<file path="config.mk">
export PLATFORM = ihp-sg13g2
export DESIGN_NAME = vec_mag_path_acc_flat
export DESIGN_NICKNAME = d
export VERILOG_FILES = /design/src/rtl/vec_mag_path_acc_if.sv /design/src/rtl/vec_mag_path_acc.sv /design/src/flat_wrapper.sv
export SDC_FILE = /design/constraint.sdc
export NUM_CORES = 1
export LEC_CHECK = 0
export BUFFER_PORTS_ARGS = -buffer_cell sg13g2_buf_2
export CORE_MARGIN = 25
export CORE_UTILIZATION = 35
export CTS_CLUSTER_DIAMETER = 30
export DETAILED_ROUTE_END_ITERATION = 8
export PLACE_DENSITY = 0.54
export REMOVE_ABC_BUFFERS = 1
export SLEW_MARGIN = 20
export SYNTH_ARGS = -nofsm -noshare
export SYNTH_HDL_FRONTEND = slang
export SYNTH_SLANG_ARGS = --single-unit
</file>
<file path="constraint.sdc">
create_clock -name clk -period 3.05 [get_ports clk]
set_clock_uncertainty 0.05 [all_clocks]
set_input_delay 0.305 -clock clk [delete_from_list [all_inputs] [get_ports clk]]
set_output_delay 0.305 -clock clk [all_outputs]
set_load 0.05 [all_outputs]
</file>
<file path="src/rtl/vec_mag_path_acc_if.sv">
// AXI-Stream bundle used on both sides of the path accumulator.
interface vec_mag_path_acc_if #(
  parameter int unsigned DataWidth = 32
);
  logic [DataWidth-1:0] tdata;
  logic                 tvalid;
  logic                 tlast;
  logic                 tuser;
  logic                 tready;

  modport master (output tdata, output tvalid, output tlast, output tuser, input tready);
  modport slave  (input tdata, input tvalid, input tlast, input tuser, output tready);
endinterface

</file>
<file path="src/rtl/vec_mag_path_acc.sv">
// Per-frame path statistics over a magnitude stream: saturating sum and beat count, plus
// max magnitude, emitted as one packed result beat per frame through a single output register.
module vec_mag_path_acc #(
  parameter int unsigned COORD_WIDTH = 8,
  parameter int unsigned SUM_WIDTH   = 16,
  parameter int unsigned CNT_WIDTH   = 8
) (
  input  logic                       clk,
  input  logic                       rst,
  vec_mag_path_acc_if.slave          s_axis,
  vec_mag_path_acc_if.master         m_axis,
  output logic [31:0]                frames_o
);

  localparam int unsigned OutWidth = SUM_WIDTH + CNT_WIDTH + COORD_WIDTH;

  logic [SUM_WIDTH-1:0]   acc_sum_q;
  logic [CNT_WIDTH-1:0]   acc_cnt_q;
  logic [COORD_WIDTH-1:0] acc_max_q;
  logic                   acc_sat_q;
  logic [OutWidth-1:0]    out_data_q;
  logic                   out_user_q;
  logic                   out_valid_q;
  logic [31:0]            frames_q;

  logic [COORD_WIDTH-1:0] mag;
  logic [SUM_WIDTH:0]     sum_wide;
  logic                   sum_sat;
  logic                   cnt_sat;
  logic [SUM_WIDTH-1:0]   nsum;
  logic [CNT_WIDTH-1:0]   ncnt;
  logic [COORD_WIDTH-1:0] nmax;
  logic                   nsat;
  logic                   in_accept;
  logic                   out_accept;

  // Only the low magnitude field of the input beat carries information.
  logic unused_in;
  assign unused_in = ^{s_axis.tdata, s_axis.tuser};

  assign mag        = s_axis.tdata[COORD_WIDTH-1:0];
  assign s_axis.tready = !rst && (!out_valid_q || m_axis.tready);
  assign in_accept  = s_axis.tvalid && s_axis.tready;
  assign out_accept = out_valid_q && m_axis.tready;

  always_comb begin
    sum_wide = {1'b0, acc_sum_q} + (SUM_WIDTH + 1)'(mag);
    sum_sat  = sum_wide[SUM_WIDTH];
    nsum     = sum_sat ? {SUM_WIDTH{1'b1}} : sum_wide[SUM_WIDTH-1:0];
    cnt_sat  = &acc_cnt_q;
    ncnt     = cnt_sat ? acc_cnt_q : acc_cnt_q + CNT_WIDTH'(1);
    nmax     = (mag > acc_max_q) ? mag : acc_max_q;
    nsat     = acc_sat_q | sum_sat | cnt_sat;
  end

  always_ff @(posedge clk) begin
    if (rst) begin
      acc_sum_q   <= '0;
      acc_cnt_q   <= '0;
      acc_max_q   <= '0;
      acc_sat_q   <= 1'b0;
      out_data_q  <= '0;
      out_user_q  <= 1'b0;
      out_valid_q <= 1'b0;
      frames_q    <= '0;
    end else begin
      if (in_accept && s_axis.tlast) begin
        out_data_q  <= {nmax, ncnt, nsum};
        out_user_q  <= nsat;
        out_valid_q <= 1'b1;
        acc_sum_q   <= '0;
        acc_cnt_q   <= '0;
        acc_max_q   <= '0;
        acc_sat_q   <= 1'b0;
      end else begin
        if (out_accept) begin
          out_valid_q <= 1'b0;
        end
        if (in_accept) begin
          acc_sum_q <= nsum;
          acc_cnt_q <= ncnt;
          acc_max_q <= nmax;
          acc_sat_q <= nsat;
        end
      end
      if (out_accept) begin
        frames_q <= frames_q + 32'd1;
      end
    end
  end

  assign m_axis.tdata  = out_data_q;
  assign m_axis.tuser  = out_user_q;
  assign m_axis.tvalid = out_valid_q;
  assign m_axis.tlast  = out_valid_q;
  assign frames_o      = frames_q;

endmodule

</file>
<file path="src/flat_wrapper.sv">
// flat-port wrapper written by rule: the top's interface ports become plain ports
module vec_mag_path_acc_flat 
#(
  parameter int unsigned COORD_WIDTH = 8,
  parameter int unsigned SUM_WIDTH   = 16,
  parameter int unsigned CNT_WIDTH   = 8
)
  (clk, rst, frames_o, s_axis_tdata, s_axis_tvalid, s_axis_tlast, s_axis_tuser, s_axis_tready, m_axis_tdata, m_axis_tvalid, m_axis_tlast, m_axis_tuser, m_axis_tready);
  vec_mag_path_acc_if #(.DataWidth(4 * (8))) s_axis_i ();
  vec_mag_path_acc_if #(.DataWidth(((16) + (8) + (8)))) m_axis_i ();
  input  logic clk;
  input  logic rst;
  output logic [31:0] frames_o;
  input wire logic [$bits(s_axis_i.tdata)-1:0] s_axis_tdata;
  input wire logic [$bits(s_axis_i.tvalid)-1:0] s_axis_tvalid;
  input wire logic [$bits(s_axis_i.tlast)-1:0] s_axis_tlast;
  input wire logic [$bits(s_axis_i.tuser)-1:0] s_axis_tuser;
  output wire logic [$bits(s_axis_i.tready)-1:0] s_axis_tready;
  output wire logic [$bits(m_axis_i.tdata)-1:0] m_axis_tdata;
  output wire logic [$bits(m_axis_i.tvalid)-1:0] m_axis_tvalid;
  output wire logic [$bits(m_axis_i.tlast)-1:0] m_axis_tlast;
  output wire logic [$bits(m_axis_i.tuser)-1:0] m_axis_tuser;
  input wire logic [$bits(m_axis_i.tready)-1:0] m_axis_tready;
  assign s_axis_i.tdata = s_axis_tdata;
  assign s_axis_i.tvalid = s_axis_tvalid;
  assign s_axis_i.tlast = s_axis_tlast;
  assign s_axis_i.tuser = s_axis_tuser;
  assign s_axis_tready = s_axis_i.tready;
  assign m_axis_tdata = m_axis_i.tdata;
  assign m_axis_tvalid = m_axis_i.tvalid;
  assign m_axis_tlast = m_axis_i.tlast;
  assign m_axis_tuser = m_axis_i.tuser;
  assign m_axis_i.tready = m_axis_tready;
  vec_mag_path_acc #(.COORD_WIDTH(COORD_WIDTH), .SUM_WIDTH(SUM_WIDTH), .CNT_WIDTH(CNT_WIDTH)) u_core (.clk(clk), .rst(rst), .s_axis(s_axis_i), .m_axis(m_axis_i), .frames_o(frames_o));
endmodule
</file>
==> results by group, run 1 <==
Status
  – Status: finished with violations
  – Failing checks: max-fanout violations

Critical path
  – Most frequent CP cell: and4_1
  – CP max-delay cell: nor4_2
  – R2R depth: 9
  – R2R Path End: u_core.frames_o[30]$_SDFFE_PP0P_
  – Critical Path, Cell by Cell: and4_1 -> and4_1 -> and4_1 -> nand4_1 -> nor4_2 -> buf_1 -> nand4_1 -> xor2_1 -> nor2_1
  – Crit path to: u_core.frames_o[30]$_SDFFE_PP0P_
  – Crit Path Category: flop to flop
  – CP Capture Type: flop
  – Minimum setup slack among reg-to-reg paths: 0.88 ns
  – Critical path startpoint category: flop
  – Max incr delay on CP: 0.27 ns
  – R2R Path Start: u_core.frames_o[0]$_SDFFE_PP0P_
  – Crit path max fanout: 8
  – CP arrival: 2.30 ns
  – Critical Path Start: u_core.frames_o[0]$_SDFFE_PP0P_
  – CP required: 3.18 ns

Synth
  – Post-synth top area share: 49.00%
  – Seq cells post-synth: 99
  – Library cells used by synthesis: 32
  – Avg Inst Size Synth: 15.89 sq um
  – Post-Synthesis Cells: 623
  – Area contributors post-synth: dfrbpq_1, nor2_1, nand2_1
  – Sequential share of the synthesized area: 49.00%
  – Post-synth top area cell: dfrbpq_1
  – Netlist Area Pre-Place: 9898 sq um
  – Yosys Warn Count: 1

Global route
  – Grt ovf: 0
  – Vias in the first global route: 4,819
  – Initial antenna violation count: 0
  – Largest net degree at the start of global routing: 17
  – Total Routing Usage GR: 5.690%
  – First-pass GRT wire length: 31.36 mm

Hold path
  – Min-Delay Path Class: primary input to flop

Layout
  – Multi-input gate area: 4440 sq um
  – Final #Nets: 843
  – Layout Utilization: 42.90%
  – Share of layout cells above drive strength 1: 12.38%
  – Most frequent cells in the layout: dfrbpq_1, tiehi, buf_2
  – Filler instances: 1,728
  – Sequential cell area: 4850 sq um
  – Ant diodes: 0
  – Area grow syn2layout: 20.75%

CTS
  – CTS resizes: 0
  – # clock sinks: 99
  – Clock Pin Slew Worst Setup and Hold Paths: 0.03 ns
  – H-tree depth: 4
  – Clock Tree Buf Depth: 2
  – CTS root buf: buf_8
  – Hold buffers post-CTS: 0
  – Number of setup buffers added after CTS: 0
  – Clock Latency Late Sink: 0.31 ns
  – TritonCTS clock tree: built
  – Inserted Clock Buffers: 17

STA
  – Setup Viol. Count Final: 0
  – Tcrit/Tclk final: 71.11%
  – Worst Max-Slew Pin Slew: 0.4946 ns
  – Slew headroom: 80.27%
  – Slew Limit Fails: 0
  – Highest clock rate: 461.1 MHz
  – RSZ-0062 raised after global routing: false
  – Final hold violations: 0
  – Final setup TNS: 0 ns
  – Max-fanout violation count: 1
  – Tmin final: 2.169 ns

Detailed routing
  – Routed wl Metal3: 9.242 mm
  – Drt pass-1 iters: 4
  – Vias/cell: 5.603
  – Final WL: 19.69 mm
  – WL per Instance: 24.13 um
  – Metal2 wire length: 10.02 mm
  – Metal4 Wirelength: 429 um
  – First DRT Iteration DRCs: 206
  – Antenna Nets Post-Route: 0
  – Drt drc: 0
  – Vias: 4,572

Die
  – # IOs: 106
  – Die height: 218.2 um
  – Chip width: 218.2 um
  – Tap Count: 0
  – Row Count: 44
  – Starting Density: 35.52%
  – Area of the core: 27,860 sq um
  – Die area: 47,590 sq um

Pwr
  – Total Power Consumption: 3247 uW
  – Worst ir drop on vdd: 7.249 mV
  – Pwr dens: 271.6 nW/um^2
  – P_leak: 1.045 uW

Place
  – Placer Congestion: 0.5385
  – # port buffers: 80
  – Detailed Place HPWL: 15.31 mm

Flow run
  – Max_cap viols: 0
cells in the mapped netlist:
cell	number
a21o_1	9
a21oi_1	42
a221oi_1	9
a22oi_1	13
and2_1	31
and3_1	7
and4_1	7
buf_1	40
buf_2	8
buf_8	5
dfrbpq_1	99
inv_1	22
mux2_1	13
nand2_1	57
nand2_2	1
nand2b_1	10
nand3_1	21
nand3b_1	1
nand4_1	20
nor2_1	79
nor2_2	1
nor2b_1	6
nor3_1	25
nor4_1	4
nor4_2	1
o21ai_1	36
or2_1	4
or3_1	3
or4_1	1
tiehi	1
xnor2_1	22
xor2_1	25
sequential cells by signal (all words and copies together), names as in the netlist:
signal / count
u_core.acc_sat_q: 1
u_core.acc_sum_q: 16
u_core.acc_cnt_q: 8
u_core.m_axis.tdata: 32
u_core.m_axis.tlast: 1
u_core.m_axis.tuser: 1
u_core.acc_max_q: 8
u_core.frames_o: 32
cells by family after synthesis:
group / count (synthesis) / share of synthesized area [%]
DFF: 99 / 49.00
and+or+nand+nor: 279 / 24.53
buffers and inverters: 75 / 6.068
xor gates and xnor gates: 47 / 6.893
AOI/OAI and AO/OA: 109 / 11.05
other: 1 / 0.07333
muxes: 13 / 2.383
cell type report:
type                       count  area share [%]
sequential                    99           40.58
multi-input combinational    448           37.15
timing repair buffer         118           8.395
clock buffer                  17           6.270
tie                           99           6.012
inverter                      22           1.002
clock inverter                13          0.5921
worst min-delay path by stage:
stage	start	end	depth (start not counted)
after floorplan	u_core.acc_sat_q$_SDFFE_PP0P_	u_core.acc_sat_q$_SDFFE_PP0P_	2
after global placement	u_core.m_axis.tdata[22]$_SDFFE_PP0P_	u_core.m_axis.tdata[22]$_SDFFE_PP0P_	2
after detailed placement	u_core.m_axis.tdata[26]$_SDFFE_PP0P_	u_core.m_axis.tdata[26]$_SDFFE_PP0P_	2
after CTS	rst	u_core.frames_o[16]$_SDFFE_PP0P_	2
after global routing	rst	u_core.frames_o[16]$_SDFFE_PP0P_	2
final	rst	u_core.frames_o[16]$_SDFFE_PP0P_	2
metal layers:
metal   track usage (%)  vias to the layer above  part of all wire [%]
Metal3            9.530                       75                    47
Metal5                0                        -                     0
Metal2            13.56                     2039                    51
Metal1                -                     2458                     -
Metal4          0.08275                        0                   2.2
per-stage QoR:
step           hold WS, ns  area, sq um  setup WS, ns  cells
5_1_grt             0.1010        11950        0.6467    816
4_1_cts             0.1175        11950        0.8483    816
3_5_place_dp        0.2273        11130        0.7137    786
2_1_floorplan       0.2207        10130       0.09450    668
3_3_place_gp        0.2258        11130        0.7488    786
6_report            0.1327        11950        0.8813    816
critical path: cells and delay by family (launching register included):
| kind | cells | cell delay, ns |
|---|---|---|
| XOR/XNOR | 1 | 0.13 |
| buffers and inverters | 1 | 0.23 |
| flip-flops | 1 | 0.22 |
| AND/OR/NAND/NOR | 7 | 1.41 |
where the power goes:
group          internal, uW  total (uW)  switching, uW
clock network           799        1210            409
registers              1810        1820           16.5
logic                  65.1         216            151
Power figures use the tool's default switching activity.
==> run 2: changes to the inputs <==
==> constraint.sdc (replaced) <==
create_clock -name clk -period 2.1 [get_ports clk]
set_clock_uncertainty 0.05 [all_clocks]
set_input_delay 0.21 -clock clk [delete_from_list [all_inputs] [get_ports clk]]
set_output_delay 0.21 -clock clk [all_outputs]
set_load 0.05 [all_outputs]
==> run 2 against run 1 <==
The flow still finishes with violations (max-fanout violations). Hold slack lost 0.090 ns. Setup slack lost 0.68 ns. Wire length shrank 0.15%. First-iteration DRC count shrank 20%. Via count shrank 0.17%. Register-to-register slack lost 0.68 ns. Maximum frequency grew 14%. Critical endpoint is now u_core.frames_o[29]$_SDFFE_PP0P_.
==> results by group, run 2 (synthesized netlist as in run 1, its figures left out) <==
Critical path
  – Critical path startpoint category: flop
  – R2R Path Start: u_core.m_axis.tlast$_SDFFE_PP0P_
  – R2R depth: 9
  – Crit path max fanout: 8
  – Crit Path Category: flop to flop
  – CP arrival: 2.03 ns
  – CP required: 2.23 ns
  – Minimum setup slack among reg-to-reg paths: 0.20 ns
  – R2R Path End: u_core.frames_o[29]$_SDFFE_PP0P_
  – CP Capture Type: flop

Pwr
  – P_leak: 1.036 uW
  – Worst ir drop on vdd: 2.703 mV
  – Pwr dens: 391.1 nW/um^2

STA
  – Worst Max-Slew Pin Slew: 0.2649 ns
  – Tcrit/Tclk final: 90.64%
  – Tmin final: 1.903 ns
  – Max-fanout violation count: 1
  – Worst Setup Slack, final: 0.1965 ns
  – Highest clock rate: 525.4 MHz
  – Setup Viol. Count Final: 0
  – RSZ-0062 raised after global routing: false
  – Final hold violations: 0
  – Slew Limit Fails: 0
  – Slew headroom: 89.43%

Global route
  – Grt ovf: 0
  – GR Layer Usage Metal4: 0%
  – Vias in the first global route: 4,719
  – Metal2 usage: 13.21%
  – Most Used Layer, Global Route: Metal2
  – Total Routing Usage GR: 5.569%
  – First-pass GRT wire length: 30.65 mm
  – Largest net degree at the start of global routing: 17
  – Metal3 Use GR: 9.437%
  – Initial antenna violation count: 0

Die
  – Row Count: 44
  – Tap Count: 0
  – Starting Density: 35.52%
  – # IOs: 106
  – Die area: 47,590 sq um
  – Chip width: 218.2 um
  – Area of the core: 27,860 sq um
  – Die height: 218.2 um

CTS
  – Clock Latency Late Sink: 0.30 ns
  – Hold buffers post-CTS: 0
  – # clock sinks: 99
  – CTS root buf: buf_8
  – Clock Tree Buf Depth: 2
  – Inserted Clock Buffers: 17
  – CTS resizes: 0
  – Clock Pin Slew Worst Setup and Hold Paths: 0.03 ns
  – Number of setup buffers added after CTS: 0
  – TritonCTS clock tree: built
  – H-tree depth: 4

Detailed routing
  – WL per Instance: 23.80 um
  – Vias/cell: 5.525
  – Antenna Nets Post-Route: 0
  – Drt pass-1 iters: 5
  – Vias: 4,564
  – First DRT Iteration DRCs: 164
  – Drt drc: 0
  – Final WL: 19.66 mm

Place
  – Placed insts: 796
  – # port buffers: 80
  – Placer Congestion: 0.5359
  – Post-place setup slack: 0.1525 ns
  – Detailed Place HPWL: 15.59 mm

Hold path
  – WHS Path Cells: 2
  – Hold EP: u_core.frames_o[16]$_SDFFE_PP0P_
  – Min-Delay Path Class: primary input to flop
  – Hold path start: rst

Layout
  – Ant diodes: 0
  – Final #Nets: 853
  – Non-Filler Instances: 826
  – Area grow syn2layout: 21.52%
  – Most frequent cells in the layout: dfrbpq_1, tiehi, buf_2
  – Share of layout cells above drive strength 1: 12.47%

Status
  – Failing checks: max-fanout violations
  – Status: finished with violations

Flow run
  – Max_cap viols: 0
run 2: cell types whose count changed in the layout (fill, tap and decap cells not counted), sizes merged:
cell | previous run | this run
buf | 135 | 145
run 2: routing by layer:
metal	wire length, um	vias up
Metal5	0	-
Metal4	344	0
Metal3	9066	74
Metal2	10250	2002
Metal1	-	2488
run 2: final cells by class:
class / count / area (sq um)
timing repair buffer: 128 / 1080
sequential: 99 / 4850
inverter: 22 / 119.8
tie: 99 / 718.5
multi-input combinational: 448 / 4440
clock buffer: 17 / 749.3
clock inverter: 13 / 70.76
fill: 1746 / 15830
run 2: worst max-delay path by stage:
stage	from	endpoint	cells after the start
CTS	u_core.m_axis.tlast$_SDFFE_PP0P_	u_core.frames_o[29]$_SDFFE_PP0P_	9
global placement	m_axis_tready	u_core.frames_o[21]$_SDFFE_PP0P_	11
global route	u_core.frames_o[0]$_SDFFE_PP0P_	u_core.frames_o[29]$_SDFFE_PP0P_	9
detailed placement	s_axis_tdata[1]	u_core.m_axis.tdata[25]$_SDFFE_PP0P_	10
floorplan	rst	u_core.acc_max_q[2]$_SDFFE_PP0P_	7
finish	u_core.m_axis.tlast$_SDFFE_PP0P_	u_core.frames_o[29]$_SDFFE_PP0P_	9
run 2: worst max-delay path, stage by stage (launching register included):
cell      delay, ns
dfrbpq_1       0.24
and4_1         0.17
and4_1         0.17
and4_1         0.17
nand4_1        0.21
nor4_2         0.22
buf_2          0.18
nand4_1        0.16
xor2_1         0.14
nor2_1         0.07
run 2: metrics by stage:
step	hold slack, ns	setup TNS (ns)	utilization (%)	power (uW)	area, sq um
final	0.04325	0	43.17	4704	12030
after global routing	0.02118	0	43.17	4857	12030
after CTS	0.02809	0	43.17	4756	12030
after detailed placement	0.2298	0	40.23	2987	11210
after global placement	0.2274	0	40.23	2979	11210
after floorplan	0.2159	-25.14	-	2870	10130
run 2: where the power goes:
part           internal, uW  switching, uW
combinational          95.3            219
sequential             2620           24.8
clock                  1160            582
total                  3880            826
==> run 3: changes to the inputs <==
--- a/config.mk
+++ b/config.mk
@@ -6,11 +6,13 @@
 export NUM_CORES = 1
 export LEC_CHECK = 0
 export BUFFER_PORTS_ARGS = -buffer_cell sg13g2_buf_2
+export CELL_PAD_IN_SITES_DETAIL_PLACEMENT = 1
+export CELL_PAD_IN_SITES_GLOBAL_PLACEMENT = 1
 export CORE_MARGIN = 25
 export CORE_UTILIZATION = 35
 export CTS_CLUSTER_DIAMETER = 30
 export DETAILED_ROUTE_END_ITERATION = 8
-export PLACE_DENSITY = 0.54
+export PLACE_DENSITY = 0.65
 export REMOVE_ABC_BUFFERS = 1
 export SLEW_MARGIN = 20
 export SYNTH_ARGS = -nofsm -noshare
==> run 3 against run 2 <==
The flow still finishes with violations (max-fanout violations). Total power up 0.37%. Hold slack improved by 0.018 ns. Non-clock buffer count increased by 8. Utilization is 0.22 points higher. Setup slack better by 0.0080 ns. Cell area increased by 0.51%. Final cell count up 0.97%. Critical path depth rose by 1.
==> results by group, run 3 (synthesized netlist as in run 1, its figures left out) <==
STA
  – RSZ-0062 raised after global routing: false
  – Slew Limit Fails: 0
  – Setup Viol. Count Final: 0
  – Worst Max-Slew Pin Slew: 0.2924 ns
  – Tcrit/Tclk final: 90.26%
  – Worst Setup Slack, final: 0.2046 ns
  – Highest clock rate: 527.6 MHz
  – Hold Worst Slack: 0.06078 ns
  – Max-fanout violation count: 1
  – Tmin final: 1.895 ns
  – Slew headroom: 88.34%
  – Final hold violations: 0

Place
  – Placer Congestion: 0.5556
  – Post-place setup slack: 0.08705 ns
  – # port buffers: 80
  – Detailed Place HPWL: 16.54 mm

CTS
  – Clock Pin Slew Worst Setup and Hold Paths: 0.03 ns
  – Clock Tree Buf Depth: 2
  – H-tree depth: 4
  – # clock sinks: 99
  – TritonCTS clock tree: built
  – Clock Latency Late Sink: 0.31 ns
  – Inserted Clock Buffers: 17
  – CTS root buf: buf_8
  – Hold buffers post-CTS: 0

Hold path
  – WHS Path Cells: 2
  – Hold EP: u_core.frames_o[26]$_SDFFE_PP0P_
  – Hold path start: rst
  – Min-Delay Path Class: primary input to flop

Critical path
  – Most frequent CP cell: and4_1
  – R2R Path Start: u_core.m_axis.tlast$_SDFFE_PP0P_
  – Minimum setup slack among reg-to-reg paths: 0.20 ns
  – Crit-path leading delay family: simple AND/OR/NAND/NOR gates
  – Max incr delay on CP: 0.23 ns
  – R2R Path End: u_core.frames_o[27]$_SDFFE_PP0P_
  – CP arrival: 2.03 ns
  – Critical Path, Cell by Cell: and4_1 -> and4_1 -> and4_1 -> nand4_1 -> buf_2 -> nor4_2 -> buf_1 -> nand4_1 -> xor2_1 -> nor2_1
  – Critical path buffers and inverters: 2
  – Crit Path Category: flop to flop
  – CP required: 2.23 ns
  – R2R depth: 10
  – CP max-delay cell: dfrbpq_1
  – Critical path startpoint category: flop
  – CP Capture Type: flop
  – Crit path max fanout: 7

Detailed routing
  – Drt pass-1 iters: 4
  – First DRT Iteration DRCs: 242
  – Drt drc: 0
  – Final WL: 21.01 mm
  – Antenna Nets Post-Route: 0
  – Vias: 4,586
  – Vias/cell: 5.499
  – WL per Instance: 25.19 um

Layout
  – Share of layout cells above drive strength 1: 12.59%
  – Multi-input gate area: 4440 sq um
  – Most frequent cells in the layout: dfrbpq_1, tiehi, buf_2
  – Final #Nets: 861
  – Area grow syn2layout: 22.14%
  – Ant diodes: 0
  – Sequential cell area: 4850 sq um
  – Filler instances: 1,981

Die
  – Tap Count: 0
  – # IOs: 106
  – Chip width: 218.2 um
  – Die area: 47,590 sq um
  – Starting Density: 35.52%
  – Area of the core: 27,860 sq um
  – Die height: 218.2 um
  – Row Count: 44

Pwr
  – Worst ir drop on vdd: 17.90 mV
  – Pwr dens: 390.6 nW/um^2
  – Sw Share: 17.85%
  – Comb pwr share: 6.7%
  – P_int: 3878 uW
  – Sw Pwr: 842.8 uW
  – P_leak: 0.9637 uW
  – Sequential share of power: 56.1%
  – Clock share of power: 37.2%
  – Total Power Consumption: 4722 uW

Global route
  – Initial antenna violation count: 0
  – Total Routing Usage GR: 6.028%
  – Grt ovf: 0
  – Largest net degree at the start of global routing: 17
  – First-pass GRT wire length: 33.39 mm
  – Vias in the first global route: 4,930

Flow run
  – Max_cap viols: 0

Status
  – Failing checks: max-fanout violations
  – Status: finished with violations
## run 3: layer usage
layer	vias to the layer above	GRT usage (%)	routed length, um
Metal5	-	0	0
Metal1	2509	-	-
Metal2	2039	15.24	11710
Metal4	0	0.05517	189
Metal3	38	9.437	9106
## run 3: power by group through the flow
stage	Combinational [uW]	Sequential, uW	Clock (uW)
after global routing	355	2650	1870
final	318	2650	1760
after detailed placement	320	2670	0
after CTS	322	2650	1800
after floorplan	141	2730	0
after global placement	314	2670	0
## run 3: area by class of cell
type                            count  share of cell area [%]
Clock buffer                       17                   6.198
Sequential cell                    99                   40.12
Timing Repair Buffer              136                   9.440
Tie cell                           99                   5.943
Inverter                           22                  0.9905
Multi-Input combinational cell    448                   36.73
Clock inverter                     13                  0.5853
## run 3: worst reg2reg max path: cells and delay by family, from the launching register on
kind / cells / stage delay (ns)
AND/OR/NAND/NOR: 7 / 1.05
buffers and inverters: 2 / 0.32
flip-flops: 1 / 0.23
XOR/XNOR: 1 / 0.13
## run 3: worst max path at each step
| stage | from | to | cells after the start |
|---|---|---|---|
| after floorplan | rst | u_core.acc_max_q[2]$_SDFFE_PP0P_ | 7 |
| after global placement | m_axis_tready | u_core.frames_o[28]$_SDFFE_PP0P_ | 10 |
| after detailed placement | m_axis_tready | u_core.frames_o[27]$_SDFFE_PP0P_ | 10 |
| after CTS | u_core.frames_o[3]$_SDFFE_PP0P_ | u_core.frames_o[28]$_SDFFE_PP0P_ | 9 |
| after global routing | u_core.frames_o[0]$_SDFFE_PP0P_ | u_core.frames_o[27]$_SDFFE_PP0P_ | 10 |
| final | u_core.m_axis.tlast$_SDFFE_PP0P_ | u_core.frames_o[27]$_SDFFE_PP0P_ | 10 |
## run 3: per-stage QoR
stage                     cells  setup TNS [ns]  util, %  area, sq um
after detailed placement    800               0    40.33        11240
final                       834               0    43.39        12090
after floorplan             668          -25.14        -        10130
after CTS                   830               0    43.27        12060
after global placement      800               0    40.33        11240
after global routing        834               0    43.39        12090
## run 3: timing repair
item | 4_1_cts | 5_1_grt
resized for setup | 0 | 0
setup buffers | 0 | 4
setup endpoints to repair | 0 | 4
